==> src/rtl/matmul_result_drain_pkg.sv <==
// Shared definitions for the systolic multiplier result path: element sizes,
// drain FSM encoding and the column-major packed-index helper.
package matmul_result_drain_pkg;

    localparam int DATA_WIDTH = 8;
    localparam int BUS_WIDTH  = 16;
    localparam int MAX_DIM    = BUS_WIDTH / DATA_WIDTH;
    localparam int RES_W      = 2 * DATA_WIDTH;
    localparam int DIM_W      = 3;
    localparam int C_W        = MAX_DIM * MAX_DIM * RES_W;
    localparam int F_W        = MAX_DIM * MAX_DIM;

    typedef enum logic [1:0] {
        S_IDLE   = 2'd0,
        S_STREAM = 2'd1,
        S_DONE   = 2'd2
    } drain_state_e;

    // Core packs results column-major: element (r,c) lives at c*MAX_DIM+r.
    function automatic int unsigned pidx(input logic [DIM_W-1:0] r, input logic [DIM_W-1:0] c);
        return int'(c) * MAX_DIM + int'(r);
    endfunction

endpackage

==> src/rtl/matmul_result_drain_if.sv <==
// Result stream carrying one signed C element per valid/ready beat.
interface matmul_result_drain_if;
    import matmul_result_drain_pkg::*;

    logic [RES_W-1:0] res_data;
    logic [DIM_W-1:0] res_row;
    logic [DIM_W-1:0] res_col;
    logic             res_ovf;
    logic             res_last;
    logic             res_valid;
    logic             res_ready;

    modport master (output res_data, res_row, res_col, res_ovf, res_last, res_valid,
                    input  res_ready);
    modport slave  (input  res_data, res_row, res_col, res_ovf, res_last, res_valid,
                    output res_ready);
endinterface

==> src/rtl/matmul_drain_counter.sv <==
// Row-major (row,col) walker over the captured N x M region; dimensions are
// clamped to MAX_DIM when loaded.
module matmul_drain_counter
    import matmul_result_drain_pkg::*;
(
    input  logic             clk_i,
    input  logic             rst_ni,
    input  logic             load_i,
    input  logic             adv_i,
    input  logic [DIM_W-1:0] n_raw_i,
    input  logic [DIM_W-1:0] m_raw_i,
    output logic [DIM_W-1:0] n_cl_o,
    output logic [DIM_W-1:0] m_cl_o,
    output logic [DIM_W-1:0] row_nxt_o,
    output logic [DIM_W-1:0] col_nxt_o,
    output logic             last_nxt_o
);

    logic [DIM_W-1:0] row_q, col_q, n_q, m_q;

    function automatic logic [DIM_W-1:0] clamp_dim(input logic [DIM_W-1:0] d);
        if (int'(d) > MAX_DIM) begin
            return DIM_W'(MAX_DIM);
        end else begin
            return d;
        end
    endfunction

    assign n_cl_o = clamp_dim(n_raw_i);
    assign m_cl_o = clamp_dim(m_raw_i);

    // Next position with wrap at the last column.
    always_comb begin
        row_nxt_o = row_q;
        col_nxt_o = col_q;
        if (col_q == m_q - 3'd1) begin
            col_nxt_o = 3'd0;
            row_nxt_o = row_q + 3'd1;
        end else begin
            col_nxt_o = col_q + 3'd1;
        end
        last_nxt_o = (row_nxt_o == n_q - 3'd1) && (col_nxt_o == m_q - 3'd1);
    end

    // Position and dimension registers.
    always_ff @(posedge clk_i or negedge rst_ni) begin
        if (!rst_ni) begin
            row_q <= 3'd0;
            col_q <= 3'd0;
            n_q   <= 3'd0;
            m_q   <= 3'd0;
        end else if (load_i) begin
            row_q <= 3'd0;
            col_q <= 3'd0;
            n_q   <= n_cl_o;
            m_q   <= m_cl_o;
        end else if (adv_i) begin
            row_q <= row_nxt_o;
            col_q <= col_nxt_o;
        end else begin
            row_q <= row_q;
            col_q <= col_q;
        end
    end

endmodule

==> src/rtl/matmul_result_drain.sv <==
// Snapshots the multiplier result on each completion edge and streams the
// N x M elements out row-major, one per accepted beat.
module matmul_result_drain
    import matmul_result_drain_pkg::*;
(
    input  logic                    clk_i,
    input  logic                    rst_ni,
    input  logic                    finish_mul_i,
    input  logic [C_W-1:0]          c_matrix_i,
    input  logic [F_W-1:0]          flags_i,
    input  logic [DIM_W-1:0]        n_dim_i,
    input  logic [DIM_W-1:0]        m_dim_i,
    matmul_result_drain_if.master   res_if,
    output logic                    busy_o,
    output logic                    done_o,
    output logic                    ovf_any_o,
    output logic                    overrun_o
);

    drain_state_e     state_q;
    logic             finish_q;
    logic [C_W-1:0]   snap_data_q;
    logic [F_W-1:0]   snap_flags_q;
    logic [RES_W-1:0] data_q;
    logic [DIM_W-1:0] row_q, col_q;
    logic             ovf_q, last_q, valid_q, busy_q, done_q, ovf_any_q, overrun_q;

    logic             cap_s, load_s, hs_s, ovf_mask_s, last_nxt_s;
    logic [DIM_W-1:0] n_cl_s, m_cl_s, row_nxt_s, col_nxt_s;

    assign cap_s  = finish_mul_i & ~finish_q;
    assign load_s = cap_s && (state_q == S_IDLE);
    assign hs_s   = valid_q & res_if.res_ready;

    matmul_drain_counter u_cnt (
        .clk_i      (clk_i),
        .rst_ni     (rst_ni),
        .load_i     (load_s),
        .adv_i      (hs_s),
        .n_raw_i    (n_dim_i),
        .m_raw_i    (m_dim_i),
        .n_cl_o     (n_cl_s),
        .m_cl_o     (m_cl_s),
        .row_nxt_o  (row_nxt_s),
        .col_nxt_o  (col_nxt_s),
        .last_nxt_o (last_nxt_s)
    );

    // Overflow summary restricted to the requested N x M window.
    always_comb begin
        ovf_mask_s = 1'b0;
        for (int r = 0; r < MAX_DIM; r++) begin
            for (int c = 0; c < MAX_DIM; c++) begin
                if ((r < int'(n_cl_s)) && (c < int'(m_cl_s))) begin
                    ovf_mask_s = ovf_mask_s | flags_i[pidx(DIM_W'(r), DIM_W'(c))];
                end else begin
                    ovf_mask_s = ovf_mask_s;
                end
            end
        end
    end

    // Drain FSM with snapshot and registered stream outputs.
    always_ff @(posedge clk_i or negedge rst_ni) begin
        if (!rst_ni) begin
            state_q      <= S_IDLE;
            finish_q     <= 1'b0;
            snap_data_q  <= '0;
            snap_flags_q <= '0;
            data_q       <= '0;
            row_q        <= 3'd0;
            col_q        <= 3'd0;
            ovf_q        <= 1'b0;
            last_q       <= 1'b0;
            valid_q      <= 1'b0;
            busy_q       <= 1'b0;
            done_q       <= 1'b0;
            ovf_any_q    <= 1'b0;
            overrun_q    <= 1'b0;
        end else begin
            finish_q  <= finish_mul_i;
            overrun_q <= 1'b0;
            done_q    <= 1'b0;
            case (state_q)
                S_IDLE: begin
                    if (cap_s) begin
                        snap_data_q  <= c_matrix_i;
                        snap_flags_q <= flags_i;
                        ovf_any_q    <= ovf_mask_s;
                        if ((n_cl_s == 3'd0) || (m_cl_s == 3'd0)) begin
                            state_q <= S_DONE;
                            done_q  <= 1'b1;
                        end else begin
                            state_q <= S_STREAM;
                            valid_q <= 1'b1;
                            busy_q  <= 1'b1;
                            data_q  <= c_matrix_i[RES_W-1:0];
                            ovf_q   <= flags_i[0];
                            row_q   <= 3'd0;
                            col_q   <= 3'd0;
                            last_q  <= (n_cl_s == 3'd1) && (m_cl_s == 3'd1);
                        end
                    end
                end
                S_STREAM: begin
                    overrun_q <= cap_s;
                    if (hs_s) begin
                        if (last_q) begin
                            state_q <= S_DONE;
                            valid_q <= 1'b0;
                            busy_q  <= 1'b0;
                            done_q  <= 1'b1;
                            data_q  <= '0;
                            row_q   <= 3'd0;
                            col_q   <= 3'd0;
                            ovf_q   <= 1'b0;
                            last_q  <= 1'b0;
                        end else begin
                            data_q <= snap_data_q[pidx(row_nxt_s, col_nxt_s)*RES_W +: RES_W];
                            ovf_q  <= snap_flags_q[pidx(row_nxt_s, col_nxt_s)];
                            row_q  <= row_nxt_s;
                            col_q  <= col_nxt_s;
                            last_q <= last_nxt_s;
                        end
                    end
                end
                S_DONE: begin
                    overrun_q <= cap_s;
                    state_q   <= S_IDLE;
                end
                default: begin
                    state_q <= S_IDLE;
                    valid_q <= 1'b0;
                    busy_q  <= 1'b0;
                end
            endcase
        end
    end

    assign res_if.res_data  = data_q;
    assign res_if.res_row   = row_q;
    assign res_if.res_col   = col_q;
    assign res_if.res_ovf   = ovf_q;
    assign res_if.res_last  = last_q;
    assign res_if.res_valid = valid_q;
    assign busy_o           = busy_q;
    assign done_o           = done_q;
    assign ovf_any_o        = ovf_any_q;
    assign overrun_o        = overrun_q;

endmodule

==> src/flat_wrapper.sv <==
// flat-port wrapper written by rule: the top's interface ports become plain ports
module matmul_result_drain_flat import matmul_result_drain_pkg::*;
  (clk_i, rst_ni, finish_mul_i, c_matrix_i, flags_i, n_dim_i, m_dim_i, busy_o, done_o, ovf_any_o, overrun_o, res_if_res_data, res_if_res_row, res_if_res_col, res_if_res_ovf, res_if_res_last, res_if_res_valid, res_if_res_ready);
  matmul_result_drain_if res_if_i ();
  input  logic clk_i;
  input  logic rst_ni;
  input  logic finish_mul_i;
  input  logic [C_W-1:0] c_matrix_i;
  input  logic [F_W-1:0] flags_i;
  input  logic [DIM_W-1:0] n_dim_i;
  input  logic [DIM_W-1:0] m_dim_i;
  output logic busy_o;
  output logic done_o;
  output logic ovf_any_o;
  output logic overrun_o;
  output wire logic [$bits(res_if_i.res_data)-1:0] res_if_res_data;
  output wire logic [$bits(res_if_i.res_row)-1:0] res_if_res_row;
  output wire logic [$bits(res_if_i.res_col)-1:0] res_if_res_col;
  output wire logic [$bits(res_if_i.res_ovf)-1:0] res_if_res_ovf;
  output wire logic [$bits(res_if_i.res_last)-1:0] res_if_res_last;
  output wire logic [$bits(res_if_i.res_valid)-1:0] res_if_res_valid;
  input wire logic [$bits(res_if_i.res_ready)-1:0] res_if_res_ready;
  assign res_if_res_data = res_if_i.res_data;
  assign res_if_res_row = res_if_i.res_row;
  assign res_if_res_col = res_if_i.res_col;
  assign res_if_res_ovf = res_if_i.res_ovf;
  assign res_if_res_last = res_if_i.res_last;
  assign res_if_res_valid = res_if_i.res_valid;
  assign res_if_i.res_ready = res_if_res_ready;
  matmul_result_drain u_core (.clk_i(clk_i), .rst_ni(rst_ni), .finish_mul_i(finish_mul_i), .c_matrix_i(c_matrix_i), .flags_i(flags_i), .n_dim_i(n_dim_i), .m_dim_i(m_dim_i), .res_if(res_if_i), .busy_o(busy_o), .done_o(done_o), .ovf_any_o(ovf_any_o), .overrun_o(overrun_o));
endmodule
==> config.mk <==
export PLATFORM = ihp-sg13g2
export DESIGN_NAME = matmul_result_drain_flat
export DESIGN_NICKNAME = d
export VERILOG_FILES = /design/src/rtl/matmul_result_drain_pkg.sv /design/src/rtl/matmul_result_drain_if.sv /design/src/rtl/matmul_drain_counter.sv /design/src/rtl/matmul_result_drain.sv /design/src/flat_wrapper.sv
export SDC_FILE = /design/constraint.sdc
export NUM_CORES = 1
export LEC_CHECK = 0
export BUFFER_PORTS_ARGS = -buffer_cell sg13g2_buf_2
export CAP_MARGIN = 20
export CORE_MARGIN = 17
export CORE_UTILIZATION = 30
export CTS_CLUSTER_SIZE = 5
export DETAILED_ROUTE_END_ITERATION = 12
export PLACE_DENSITY_LB_ADDON = 0.05
export SLEW_MARGIN = 0
export SYNTH_ARGS = -nofsm -noshare
export SYNTH_HDL_FRONTEND = slang
export SYNTH_SLANG_ARGS = --single-unit
==> constraint.sdc <==
create_clock -name clk_i -period 1.4 [get_ports clk_i]
set_input_delay 0.35 -clock clk_i [delete_from_list [all_inputs] [get_ports clk_i]]
set_output_delay 0.35 -clock clk_i [all_outputs]
set_load 0.02 [all_outputs]
* After elaboration in Yosys (flattened, before gate mapping)
Index checks and enable logic that the tools add are counted.
Word-level totals: output and inout bits 29, flip-flop bits (word level) 111, word-level logic and storage cells 119
Cells by class: add/sub/neg operators 5, shifts and indexed selects 1, bitwise logic cells 7, reduce and logical (&&, ||, !) cells 18, equal/unequal tests 11, mux-type cells 53, $lt $le $gt $ge 7
Operators by type and width (count):
- $mux 16 | 4
- $shiftx 64x33->16 | 1
- $mux 3 | 14
- $lt 32x3->1 const B | 1
- $pmux 16 s2 | 1
- $mux 1 | 22
- $lt 1x3->1 const A | 4
- $pmux 3 s2 | 2
- $eq 3x3->1 | 3
- $mux 2 | 4
- $logic_and 1x1->1 | 7
- $add 3x1->3 const B | 2
- $eq 3x1->1 const B | 2
- $gt 3x2->1 const B | 2
- $logic_not 3->1 | 2
- $ne 2x1->1 const B | 3
- $pmux 1 s2 | 3
- $sub 3x1->3 const B | 2
- $add 4x3->5 | 1
- $reduce_and 5->1 | 1
- $pmux 2 s2 | 1
- $reduce_and 4->1 | 1
- $reduce_bool 2->1 | 2
- $or 1x1->1 | 3
- 12 further kinds | 14

* Logic depth before layout (Yosys ltp)
Gate-level depths: netlist of the first run.
depth in word-level cells 11, gate-level depth with buffers 11, gate-level depth less buffers 7

* By module
Synthesis of the first run repeated with hierarchy kept, for this count alone.
Second synthesis, totals: cells, all modules 450, area, all modules 9637.4 sq um
By module, submodules not included:
- matmul_result_drain | area each 8153.3 sq um, times used 1, cells an instance 339
- matmul_drain_counter | area each 1484.1 sq um, times used 1, cells an instance 111

* Least setup slack after synthesis of the first run
Ideal clock, no wire load.
path kind input to register, start point input m_dim_i[1], end point register u_core.data_q[10], in the netlist u_core.res_if.res_data[10], arrival time 1.301 ns, stages on the path 9, library setup time 0.117 ns, slack -0.017 ns, buffers on the path 2, path through or2_2 > o21ai_1 > or3_1 > a21oi_2 > buf_8 > nand2_2 > nor3_2 > buf_8 > a21o_1
Between the ends: longest elaborated chain between the ends 6
RTL lines:
- start, declared | line flat_wrapper.sv:11 | input logic [DIM_W-1:0] m_dim_i;
- $gt 3x2->1 | line matmul_drain_counter.sv:22 | if (int'(d) > MAX_DIM) begin
- $mux 3 * | line matmul_drain_counter.sv:22
- $logic_not 3->1 * | line matmul_result_drain.sv:90 | if ((n_cl_s == 3'd0) || (m_cl_s == 3'd0)) begin
- $logic_or 1x1->1 * | line matmul_result_drain.sv:90
- $ne 2x2->1 (no line) *
- $reduce_and 4->1 (no line) *
- end signal, assigned | line matmul_result_drain.sv:97 | data_q <= c_matrix_i[RES_W-1:0];
- end signal, assigned | line matmul_result_drain.sv:119 | data_q <= snap_data_q[pidx(row_nxt_s, col_nxt_s)*RES_W +: RES_W];
- end, declared | line matmul_result_drain.sv:24 | logic [RES_W-1:0] data_q;
Mark *: on every way between the ends. The rest lies on a longest branch, timed or not. A chain may end at the register's enable or synchronous reset.

* Worst setup path in the final report of the first run
start point register u_core.u_cnt.col_q[2], end point register u_core.data_q[9], in the netlist u_core.res_if.res_data[9]
Between the ends: longest elaborated chain between the ends 7
RTL lines:
- start, declared | line matmul_drain_counter.sv:19 | logic [DIM_W-1:0] row_q, col_q, n_q, m_q;
- start signal, assigned | line matmul_drain_counter.sv:59 | col_q <= col_nxt_o;
- start signal, assigned | line matmul_drain_counter.sv:62 | col_q <= col_q;
- $add 3x1->3 / $eq 3x3->1 (equally long branches) | line matmul_drain_counter.sv:40, matmul_drain_counter.sv:36
- $mux 3 | line matmul_drain_counter.sv:36 | if (col_q == m_q - 3'd1) begin
- $add 4x3->5 * | line matmul_result_drain_pkg.sv:21 | return int'(c) * MAX_DIM + int'(r);
- $shiftx 64x33->16 * | line matmul_result_drain.sv:119
- $mux 16 * | line matmul_result_drain.sv:108 | if (last_q) begin
- $mux 16 * | line matmul_result_drain.sv:107 | if (hs_s) begin
- $pmux 16 s2 * | line matmul_result_drain.sv:84 | case (state_q)
Mark *: on every way between the ends. The rest lies on a longest branch, timed or not. The select of a mux whose other input is x is not followed.

==> results of run 1 <==
-- sequential cells by signal (all words and copies together), names as in the netlist --
name	count
u_core.res_if.res_data	16
u_core.u_cnt.m_q	2
u_core.ovf_any_o	1
u_core.state_q	2
u_core.res_if.res_last	1
u_core.u_cnt.row_q	3
u_core.done_o	1
u_core.overrun_o	1
u_core.u_cnt.n_q	2
u_core.snap_data_q	64
u_core.res_if.res_ovf	1
u_core.snap_flags_q	4
u_core.res_if.res_valid	1
u_core.finish_q	1
u_core.res_if.res_row	3
u_core.u_cnt.col_q	3
u_core.res_if.res_col	3
-- cell type report --
type	count	area, um2
timing repair buffer	224	2360
multi-input combinational	270	3780
clock buffer	17	749
clock inverter	3	16.3
fill	1978	19600
sequential	109	5350
inverter	26	143
-- worst paths after layout --
path	start	endpoint	slack [ps]	cells past startpoint
worst max register to register	u_core.u_cnt.col_q[2]	u_core.res_if.res_data[9]	-60	11
max in group asynchronous	rst_ni	u_core.u_cnt.row_q[1]	610	3
min in group asynchronous	rst_ni	u_core.snap_data_q[23]	330	1
worst min-delay path	finish_mul_i	u_core.finish_q	150	1
worst max-delay path	u_core.u_cnt.col_q[2]	u_core.res_if.res_data[9]	-60	11
worst min register to register	u_core.res_if.res_row[2]	u_core.res_if.res_row[2]	290	2
-- per-stage QoR --
stage	TNS (ps)	power [mW]	utilization, %
floorplan	0	10.2	-
global placement	-2500	11.6	35.5
detailed placement	-2540	11.6	35.5
CTS	-275	14.4	38.5
global route	-2910	15.1	38.8
finish	-943	14.4	38.8
-- per-layer routing --
metal   vias up  global-route usage [%]
Metal1     2059                       -
Metal2     1727                    14.5
Metal3       27                    10.4
Metal4        2                       0
Metal5        -                       0
-- power breakdown --
group,internal [mW],total [mW],switching [mW]
registers,6.15,6.71,0.560
logic,3.13,5.07,1.94
clock network,1.72,2.60,0.879
total,11.0,14.4,3.38
-- timing repair --
action,in CTS,in global routing
pin swaps,9,12
endpoints found under the setup margin,18,23
setup buffers,20,3
endpoints found under the hold margin,0,0
gates resized for setup,10,12
cloned,0,0
-- cell usage after synthesis (4+ instances only) --
master | instances | area share, %
buf_4 | 5 | 0.74
nand2b_1 | 13 | 1.2
mux2_1 | 71 | 13
buf_8 | 7 | 1.7
o21ai_1 | 37 | 3.4
dfrbpq_1 | 109 | 55
nand2_1 | 12 | 0.89
nor2b_1 | 12 | 1.1
a21o_1 | 18 | 2.3
buf_1 | 17 | 1.3
inv_1 | 25 | 1.4
mux4_1 | 17 | 6.6
nor2_1 | 13 | 0.97
xnor2_1 | 8 | 1.2
xor2_1 | 5 | 0.74
a21oi_1 | 9 | 0.84
a22oi_1 | 4 | 0.44
nor3_1 | 5 | 0.46
nand3_1 | 24 | 2.2
-- kinds of logic after synthesis --
kind of cell	after synthesis	synth area share, %
XOR/XNOR	13	1.93
AND/OR/NAND/NOR	96	8.91
flip-flops	109	54.6
multiplexers	89	20.0
AO/OA/AOI/OAI	72	7.65
buffers and inverters	61	6.89
-- worst max-delay path: cells and delay by family, from the launching register on --
family          cells  cell delay [ps]
compound gates      4              430
buf+inv             4              340
xor+xnor            1              110
simple gates        2              250
flops               1              200
==> summary.txt, run 1 <==
Run
  • Max Cap Viol: 0

Placed design
  • Post-Place Cell Area: 11300 um2
  • Pre-CTS setup slack: -150 ps
  • GP Congestion: 0.508
  • DP Wirelength: 16600 um
  • Port bufs: 106
  • Placed cell count: 609

Timing
  • Period utilisation layout: 105%
  • Hold_ws: 147 ps
  • Final Skew: 6.63 ps
  • Final Hold Violating Endpoints: 0
  • Worst-Margin Slew: 233 ps
  • FMAX: 683 MHz
  • RSZ-0062 raised after global routing: true
  • Max-slew violations: 0
  • Min cycle time layout: 1460 ps
  • Max-slew headroom: 90.7%
  • Fin worst setup slack: -63.9 ps
  • Final number of setup-violating endpoints: 17
  • Max-fanout violation count: 1

Route
  • DR top layer: Metal5
  • Post-DR vias/cell: 5.88
  • DR WL/cell: 32.0 um
  • Metal4 WL: 133 um
  • Final wirelength: 20800 um
  • Routed Antenna Nets: 0
  • DRC viols: 0
  • First-pass iteration count of the detailed router: 4
  • Iteration-0 DRC Markers: 158
  • Metal3 Wirelength: 9480 um
  • Via count: 3815
  • Wl on Metal2: 11100 um

GRT
  • Total congestion overflow: 0
  • First-pass GRT wire length: 31000 um
  • Initial antenna violation count: 0
  • GRT Util Overall: 6.14%
  • Vias in the first global route: 4368
  • Largest net degree at the start of global routing: 17

Cells and area
  • Most common cell after layout, fill and taps aside: buf_2
  • Area Growth Syn to Fin: 26.9%
  • Final instance area: 12400 um2
  • Fin nets: 726
  • Most frequent cells in the layout: 122 x buf_2, 105 x dfrbpq_1, 71 x mux2_1
  • Diode count: 0
  • Fraction of layout cells with a size suffix above 1: 30.0%
  • Layout Cells excl Fill: 649

Clock tree
  • Root Driver: buf_8
  • CTS Hold Bufs: 0
  • Total CTS buffers: 17
  • CTS tree: done
  • H-tree depth: 4
  • Clk Latency, worst-skew pair: 300 ps
  • Bufs on Longest Clock Path: 2
  • Clock-pin slew on the worst setup and hold paths: 30 ps
  • Clock sinks: 109

Logic synthesis
  • Syn Nets: 518
  • Top_reg_cell synth: dfrbpq_1
  • Flops & latches, synth: 109
  • Post-synthesis cell type count: 36
  • Syn Inst Count: 440
  • Synth Area per Inst: 22.2 um2
  • Synthesized area: 9780 um2
  • Sequential area share after synthesis: 54.6%
  • Ys Warns: 1

Floorplanning
  • Die H: 215 um
  • Initial Util: 30.6%
  • Total die area: 46000 um2
  • N_taps: 0
  • DIE WIDTH: 215 um
  • Row cnt: 47
  • I/O pin count: 107
  • Core area: 32000 um2

Worst setup path
  • CP Capture Type: flip-flop
  • Startpoint Class: flip-flop
  • Critical-path top delay cell: dfrbpq_2
  • CP max stage delay: 200 ps
  • Worst endpoint required time: 1580 ps
  • CP Max Fanout: 8
  • CP cell instances: buf_8, buf_8, nor2b_2, a21oi_2, o21ai_1, a21oi_1, xnor2_1, nor3_2, buf_8, buf_16, a21o_1
  • WP data arrival: 1640 ps
  • Most used cell, CP: buf_8
  • CP Class: reg -> reg

Status
  • Failing checks: max-fanout violations, negative setup slack
  • Status: finished, violations left

Power
  • Reported leakage power: 1310 nW
  • PwrDens: 1160 nW/um2
  • Peak supply drop: 18.0 mV

Worst hold path
  • Worst hold path type: in -> reg
(Power assumes the default switching activity.)
==> inputs of run 2 (changes only) <==
CORE_ASPECT_RATIO = 0.9   (was default)
==> run 2 against run 1 <==
  * The run still ends with max-fanout violations, negative setup slack unresolved
  * Global-route usage increased by 0.15 points
  * Cell area decreased by 0.47%
  * Via count increased by 1.2%
  * Non-clock buffer count decreased by 3
  * Fmax decreased by 0.55%
  * Routed wire length increased by 2.8%
  * Die area about the same
  * Utilization increased by 0.36 points
  * Clock power about the same
  * Cell count decreased by 0.46%
  * Sequential cell count unchanged
  * Worst setup slack got worse by 8.1 ps
  * Critical path type unchanged
  * Critical endpoint is now u_core.res_if.res_data[5]
==> summary.txt, run 2 (synthesis gave the netlist of run 1 again) <==
Status
  • Status: finished, violations left
  • Failing checks: max-fanout violations, negative setup slack

Cells and area
  • Sequential standard cell area: 5350 um2
  • Area Growth Syn to Fin: 26.3%
  • Diode count: 0
  • Top reg by flops: u_core.snap_data_q
  • Fraction of layout cells with a size suffix above 1: 30.8%
  • Fin util: 39.1%
  • Fin nets: 723
  • Most common cell after layout, fill and taps aside: buf_2
  • Max reg flops: 64
  • Multi-input logic area: 3800 um2
  • Most frequent cells in the layout: 129 x buf_2, 106 x dfrbpq_1, 71 x mux2_1
  • # fillers: 1931

Route
  • Final wirelength: 21300 um
  • Metal3 Wirelength: 10100 um
  • DR WL/cell: 33.0 um
  • Iteration-0 DRC Markers: 136
  • First-pass iteration count of the detailed router: 4
  • Via count: 3859
  • Metal4 WL: 194 um
  • Routed Antenna Nets: 0
  • Post-DR vias/cell: 5.97
  • DRC viols: 0
  • Wl on Metal2: 11100 um

Floorplanning
  • N_taps: 0
  • Initial Util: 31.0%
  • Core area: 31500 um2
  • Total die area: 46000 um2
  • I/O pin count: 107
  • DIE WIDTH: 224 um
  • Die H: 205 um
  • Row cnt: 44

Worst setup path
  • CP Max Fanout: 7
  • CP Capture Type: flip-flop
  • WP data arrival: 1660 ps
  • Worst endpoint required time: 1590 ps
  • CP cell instances: buf_1, inv_2, o21ai_1, a221oi_1, xnor2_1, buf_2, buf_16, mux4_1, a21o_1
  • Worst r2r path cells: 9
  • CP Class: reg -> reg
  • CP max stage delay: 220 ps
  • Startpoint Class: flip-flop
  • Critical-path top delay cell: mux4_1

Timing
  • Worst-Margin Slew: 259 ps
  • Hold_ws: 144 ps
  • Fin worst setup slack: -71.9 ps
  • Max-slew violations: 0
  • Final Skew: 7.71 ps
  • FMAX: 679 MHz
  • Final Hold Violating Endpoints: 0
  • Min cycle time layout: 1470 ps
  • Final number of setup-violating endpoints: 17
  • Period utilisation layout: 105%
  • Max-slew headroom: 89.7%
  • Setup TNS: -1000 ps
  • Max-fanout violation count: 1
  • RSZ-0062 raised after global routing: true

Worst hold path
  • Worst hold path type: in -> reg
  • Hold Path Cell Cnt: 1

Power
  • Reported leakage power: 1290 nW
  • Peak supply drop: 9.14 mV
  • PwrDens: 1170 nW/um2

Clock tree
  • Total CTS buffers: 17
  • H-tree depth: 4
  • Bufs on Longest Clock Path: 2
  • CTS tree: done
  • Clock-pin slew on the worst setup and hold paths: 30 ps
  • Clock sinks: 109
  • Root Driver: buf_8
  • Clk Latency, worst-skew pair: 300 ps

GRT
  • Vias in the first global route: 4394
  • First-pass GRT wire length: 31900 um
  • GRT Util Overall: 6.28%
  • Total congestion overflow: 0
  • Largest net degree at the start of global routing: 17
  • Initial antenna violation count: 0

Placed design
  • Port bufs: 106
  • GP Congestion: 0.524
  • DP Wirelength: 16800 um

Run
  • Max Cap Viol: 0
==> run 2: cell count changes in the layout (fill, tap and decap cells not counted), sizes merged <==
cell,previous run,this run
buf,241,238
==> run 2: final timing paths <==
| check | end | from | slack [ps] |
|---|---|---|---|
| min in group asynchronous | u_core.snap_data_q[21] | rst_ni | 330 |
| max in group asynchronous | u_core.snap_data_q[30] | rst_ni | 700 |
| worst max register to register | u_core.res_if.res_data[5] | u_core.u_cnt.col_q[2] | -70 |
| worst min-delay path | u_core.finish_q | finish_mul_i | 140 |
| worst max-delay path | u_core.res_if.res_data[5] | u_core.u_cnt.col_q[2] | -70 |
| worst min register to register | u_core.res_if.res_col[1] | u_core.res_if.res_col[1] | 300 |
==> run 2: metal layers <==
layer	global-route usage [%]	part of all wire, %	vias to the layer above
Metal5	0	0	-
Metal4	0.0482	0.91	0
Metal3	10.8	47	34
Metal2	14.7	52	1774
Metal1	-	-	2051
==> run 2: timing repair <==
item                                    in CTS  in global routing
pin swaps                                   18                  8
endpoints found under the setup margin      17                 24
hold buffers                                 0                  0
setup buffers                               12                  7
gates resized for setup                     17                 11
==> run 2: layout make-up <==
cell class | instances | share of cell area (%)
Multi-Input combinational cell | 270 | 30.8
Sequential cell | 109 | 43.3
Inverter | 26 | 1.16
Clock buffer | 17 | 6.07
Clock inverter | 3 | 0.132
Timing Repair Buffer | 221 | 18.6
==> run 2: power by group <==
part | internal (mW) | switching, mW
Sequential | 6.15 | 0.574
Combinational | 3.14 | 2.00
Clock | 1.72 | 0.912
==> run 2: metrics by stage <==
step                cells  setup slack (ps)  area (um2)  total power, mW
floorplan             440              6.04        9780             10.2
global placement      611              -150       11300             11.7
detailed placement    611              -112       11300             11.7
CTS                   642             -20.1       12300             14.6
global route          646              -142       12300             15.2
finish                646             -71.9       12300             14.5
==> run 2: worst max-delay path: cells and delay by family (launching register included) <==
family | cells | cell delay, ps
AOI/OAI and AO/OA | 3 | 390
muxes | 1 | 220
xor gates and xnor gates | 1 | 160
buffers and inverters | 4 | 390
DFF | 1 | 200
==> inputs of run 3 (changes only) <==
CORE_UTILIZATION = 50   (was 30)
GPL_TIMING_DRIVEN = 0   (was default)
==> run 3 against run 2 <==
  * Register-to-register slack worse by 90 ps
  * Largest power group unchanged
  * Critical endpoint is now u_core.res_if.res_data[12]
  * Non-clock buffer count fell by 12
  * Critical path type unchanged
  * The run still ends with max-fanout violations, negative setup slack unresolved
  * Combinational power up 9.5%
  * Clock skew increased by 0.55 ps
  * Hold slack improved by 16 ps
  * Clock-buffer cell count stayed put
==> summary.txt, run 3 (synthesis gave the netlist of run 1 again) <==
Timing
  • Final Skew: 8.25 ps
  • Max-slew violations: 0
  • Fin worst setup slack: -163 ps
  • Max-slew headroom: 89.6%
  • Worst-Margin Slew: 261 ps
  • Period utilisation layout: 112%
  • Final number of setup-violating endpoints: 19
  • Max-fanout violation count: 1
  • Final Hold Violating Endpoints: 0
  • RSZ-0062 raised after global routing: true
  • Min cycle time layout: 1560 ps
  • Setup TNS: -2370 ps
  • FMAX: 640 MHz

GRT
  • Largest net degree at the start of global routing: 17
  • Total congestion overflow: 0
  • First-pass GRT wire length: 31800 um
  • GRT Util Overall: 9.42%
  • Initial antenna violation count: 0
  • Vias in the first global route: 4295

Cells and area
  • Sequential standard cell area: 5350 um2
  • Most common cell after layout, fill and taps aside: buf_2
  • Most frequent cells in the layout: 118 x buf_2, 104 x dfrbpq_1, 71 x mux2_1
  • Max reg flops: 64
  • Top reg by flops: u_core.snap_data_q
  • Fin nets: 711
  • Fraction of layout cells with a size suffix above 1: 30.9%
  • Area Growth Syn to Fin: 26.8%
  • Layout Cells excl Fill: 634
  • Diode count: 0
  • Multi-input logic area: 3780 um2
  • # fillers: 880

Worst setup path
  • Worst r2r path cells: 14
  • CP Max Fanout: 8
  • CP Class: reg -> reg
  • Worst endpoint required time: 1580 ps
  • Startpoint Class: flip-flop
  • R2R Path End: u_core.res_if.res_data[12]
  • FF-to-FF Start: u_core.u_cnt.m_q[0]
  • R2r setup slk: -160 ps
  • WP data arrival: 1740 ps
  • CP Capture Type: flip-flop

Placed design
  • DP Wirelength: 15900 um
  • Port bufs: 106
  • Pre-CTS setup slack: -899 ps
  • GP Congestion: 0.524
  • Placed cell count: 589

Clock tree
  • H-tree depth: 4
  • Clock sinks: 109
  • Clk Latency, worst-skew pair: 290 ps
  • Clock-pin slew on the worst setup and hold paths: 30 ps
  • Bufs on Longest Clock Path: 2
  • CTS Hold Bufs: 0
  • CTS tree: done
  • Total CTS buffers: 17
  • Root Driver: buf_8

Power
  • Comb power frac: 37.8%
  • PwrDens: 1200 nW/um2
  • Flop pwr share: 44.7%
  • NetSw: 3.55 mW
  • P_int: 11.3 mW
  • Clock power share: 17.5%
  • Switch share: 23.9%
  • Reported leakage power: 510 nW
  • Peak supply drop: 19.8 mV

Route
  • Post-DR vias/cell: 6.13
  • DR WL/cell: 33.0 um
  • Iteration-0 DRC Markers: 217
  • DRC viols: 0
  • Routed Antenna Nets: 0
  • Via count: 3889
  • Final wirelength: 20900 um
  • Wl on Metal2: 10900 um
  • First-pass iteration count of the detailed router: 4
  • Metal4 WL: 503 um
  • Metal3 Wirelength: 9510 um

Worst hold path
  • Worst hold path type: in -> reg
  • Min-delay src: finish_mul_i
  • Worst hold endpoint: u_core.finish_q
  • Hold Path Cell Cnt: 1

Floorplanning
  • N_taps: 0
  • I/O pin count: 107
  • Initial Util: 51.8%
  • Die H: 167 um
  • DIE WIDTH: 181 um
  • Row cnt: 34
  • Core area: 18900 um2
  • Total die area: 30200 um2

Run
  • Max Cap Viol: 0

Status
  • Status: finished, violations left
  • Failing checks: max-fanout violations, negative setup slack
run 3: worst max path at each step:
stage | start | end | slack (ps) | depth (start not counted)
CTS | u_core.u_cnt.m_q[0] | u_core.res_if.res_data[12] | -140 | 11
global route | u_core.u_cnt.m_q[0] | u_core.res_if.res_data[13] | -260 | 11
finish | u_core.u_cnt.m_q[0] | u_core.res_if.res_data[12] | -160 | 14
floorplan | m_dim_i[1] | u_core.res_if.res_data[10] | 6 | 9
global placement | rst_ni | u_core.u_cnt.col_q[2] | -530 | 1
detailed placement | m_dim_i[2] | u_core.res_if.res_data[6] | -900 | 12
run 3: what timing repair did:
action                     4_1_cts  5_1_grt
setup buffers                   20        7
pin swaps                       19        6
setup endpoints to repair       49       81
hold endpoints to repair         0        0
resized for setup               52       26
run 3: critical path: stages (launching register included):
cell      delay [ps]
dfrbpq_1         180
buf_8             80
buf_1             70
nor2b_2           70
and2_1           110
o21ai_1           60
o21ai_1          100
buf_4            120
xnor2_1          110
buf_8            110
buf_16            70
buf_16            70
buf_16            70
mux4_1           120
a21o_1           110
run 3: final cells by class:
cell class                 instances  share of cell area, %
clock buffer                      17                   6.05
sequential                       109                   43.2
timing repair buffer             176                   14.7
multi-input combinational        270                   30.5
buffer                            33                   4.23
inverter                          26                   1.19
clock inverter                     3                  0.132
run 3: power groups by stage:
stage	Clock [mW]	Combinational [mW]	Sequential (mW)
floorplan	0	3.53	6.68
detailed placement	0	4.85	6.68
global route	2.74	6.00	6.78
finish	2.61	5.63	6.66
global placement	0	4.57	6.67
CTS	2.63	5.49	6.66
run 3: metal layers:
metal | GRT usage [%] | part of all wire [%] | vias up
Metal1 | - | - | 2027
Metal2 | 23.2 | 52 | 1799
Metal3 | 15.2 | 45 | 61
Metal4 | 0.163 | 2.4 | 2
Metal5 | 0 | 0.32 | -
run 3: stage by stage:
step           instance area [um2]  utilization (%)  hold WS (ps)  total power, mW
2_1_floorplan                 9780                -           291             10.2
3_3_place_gp                 10700             56.9           288             11.2
3_5_place_dp                 11000             58.5           291             11.5
4_1_cts                      12200             64.7           146             14.8
5_1_grt                      12400             65.6           141             15.5
6_report                     12400             65.6           160             14.9
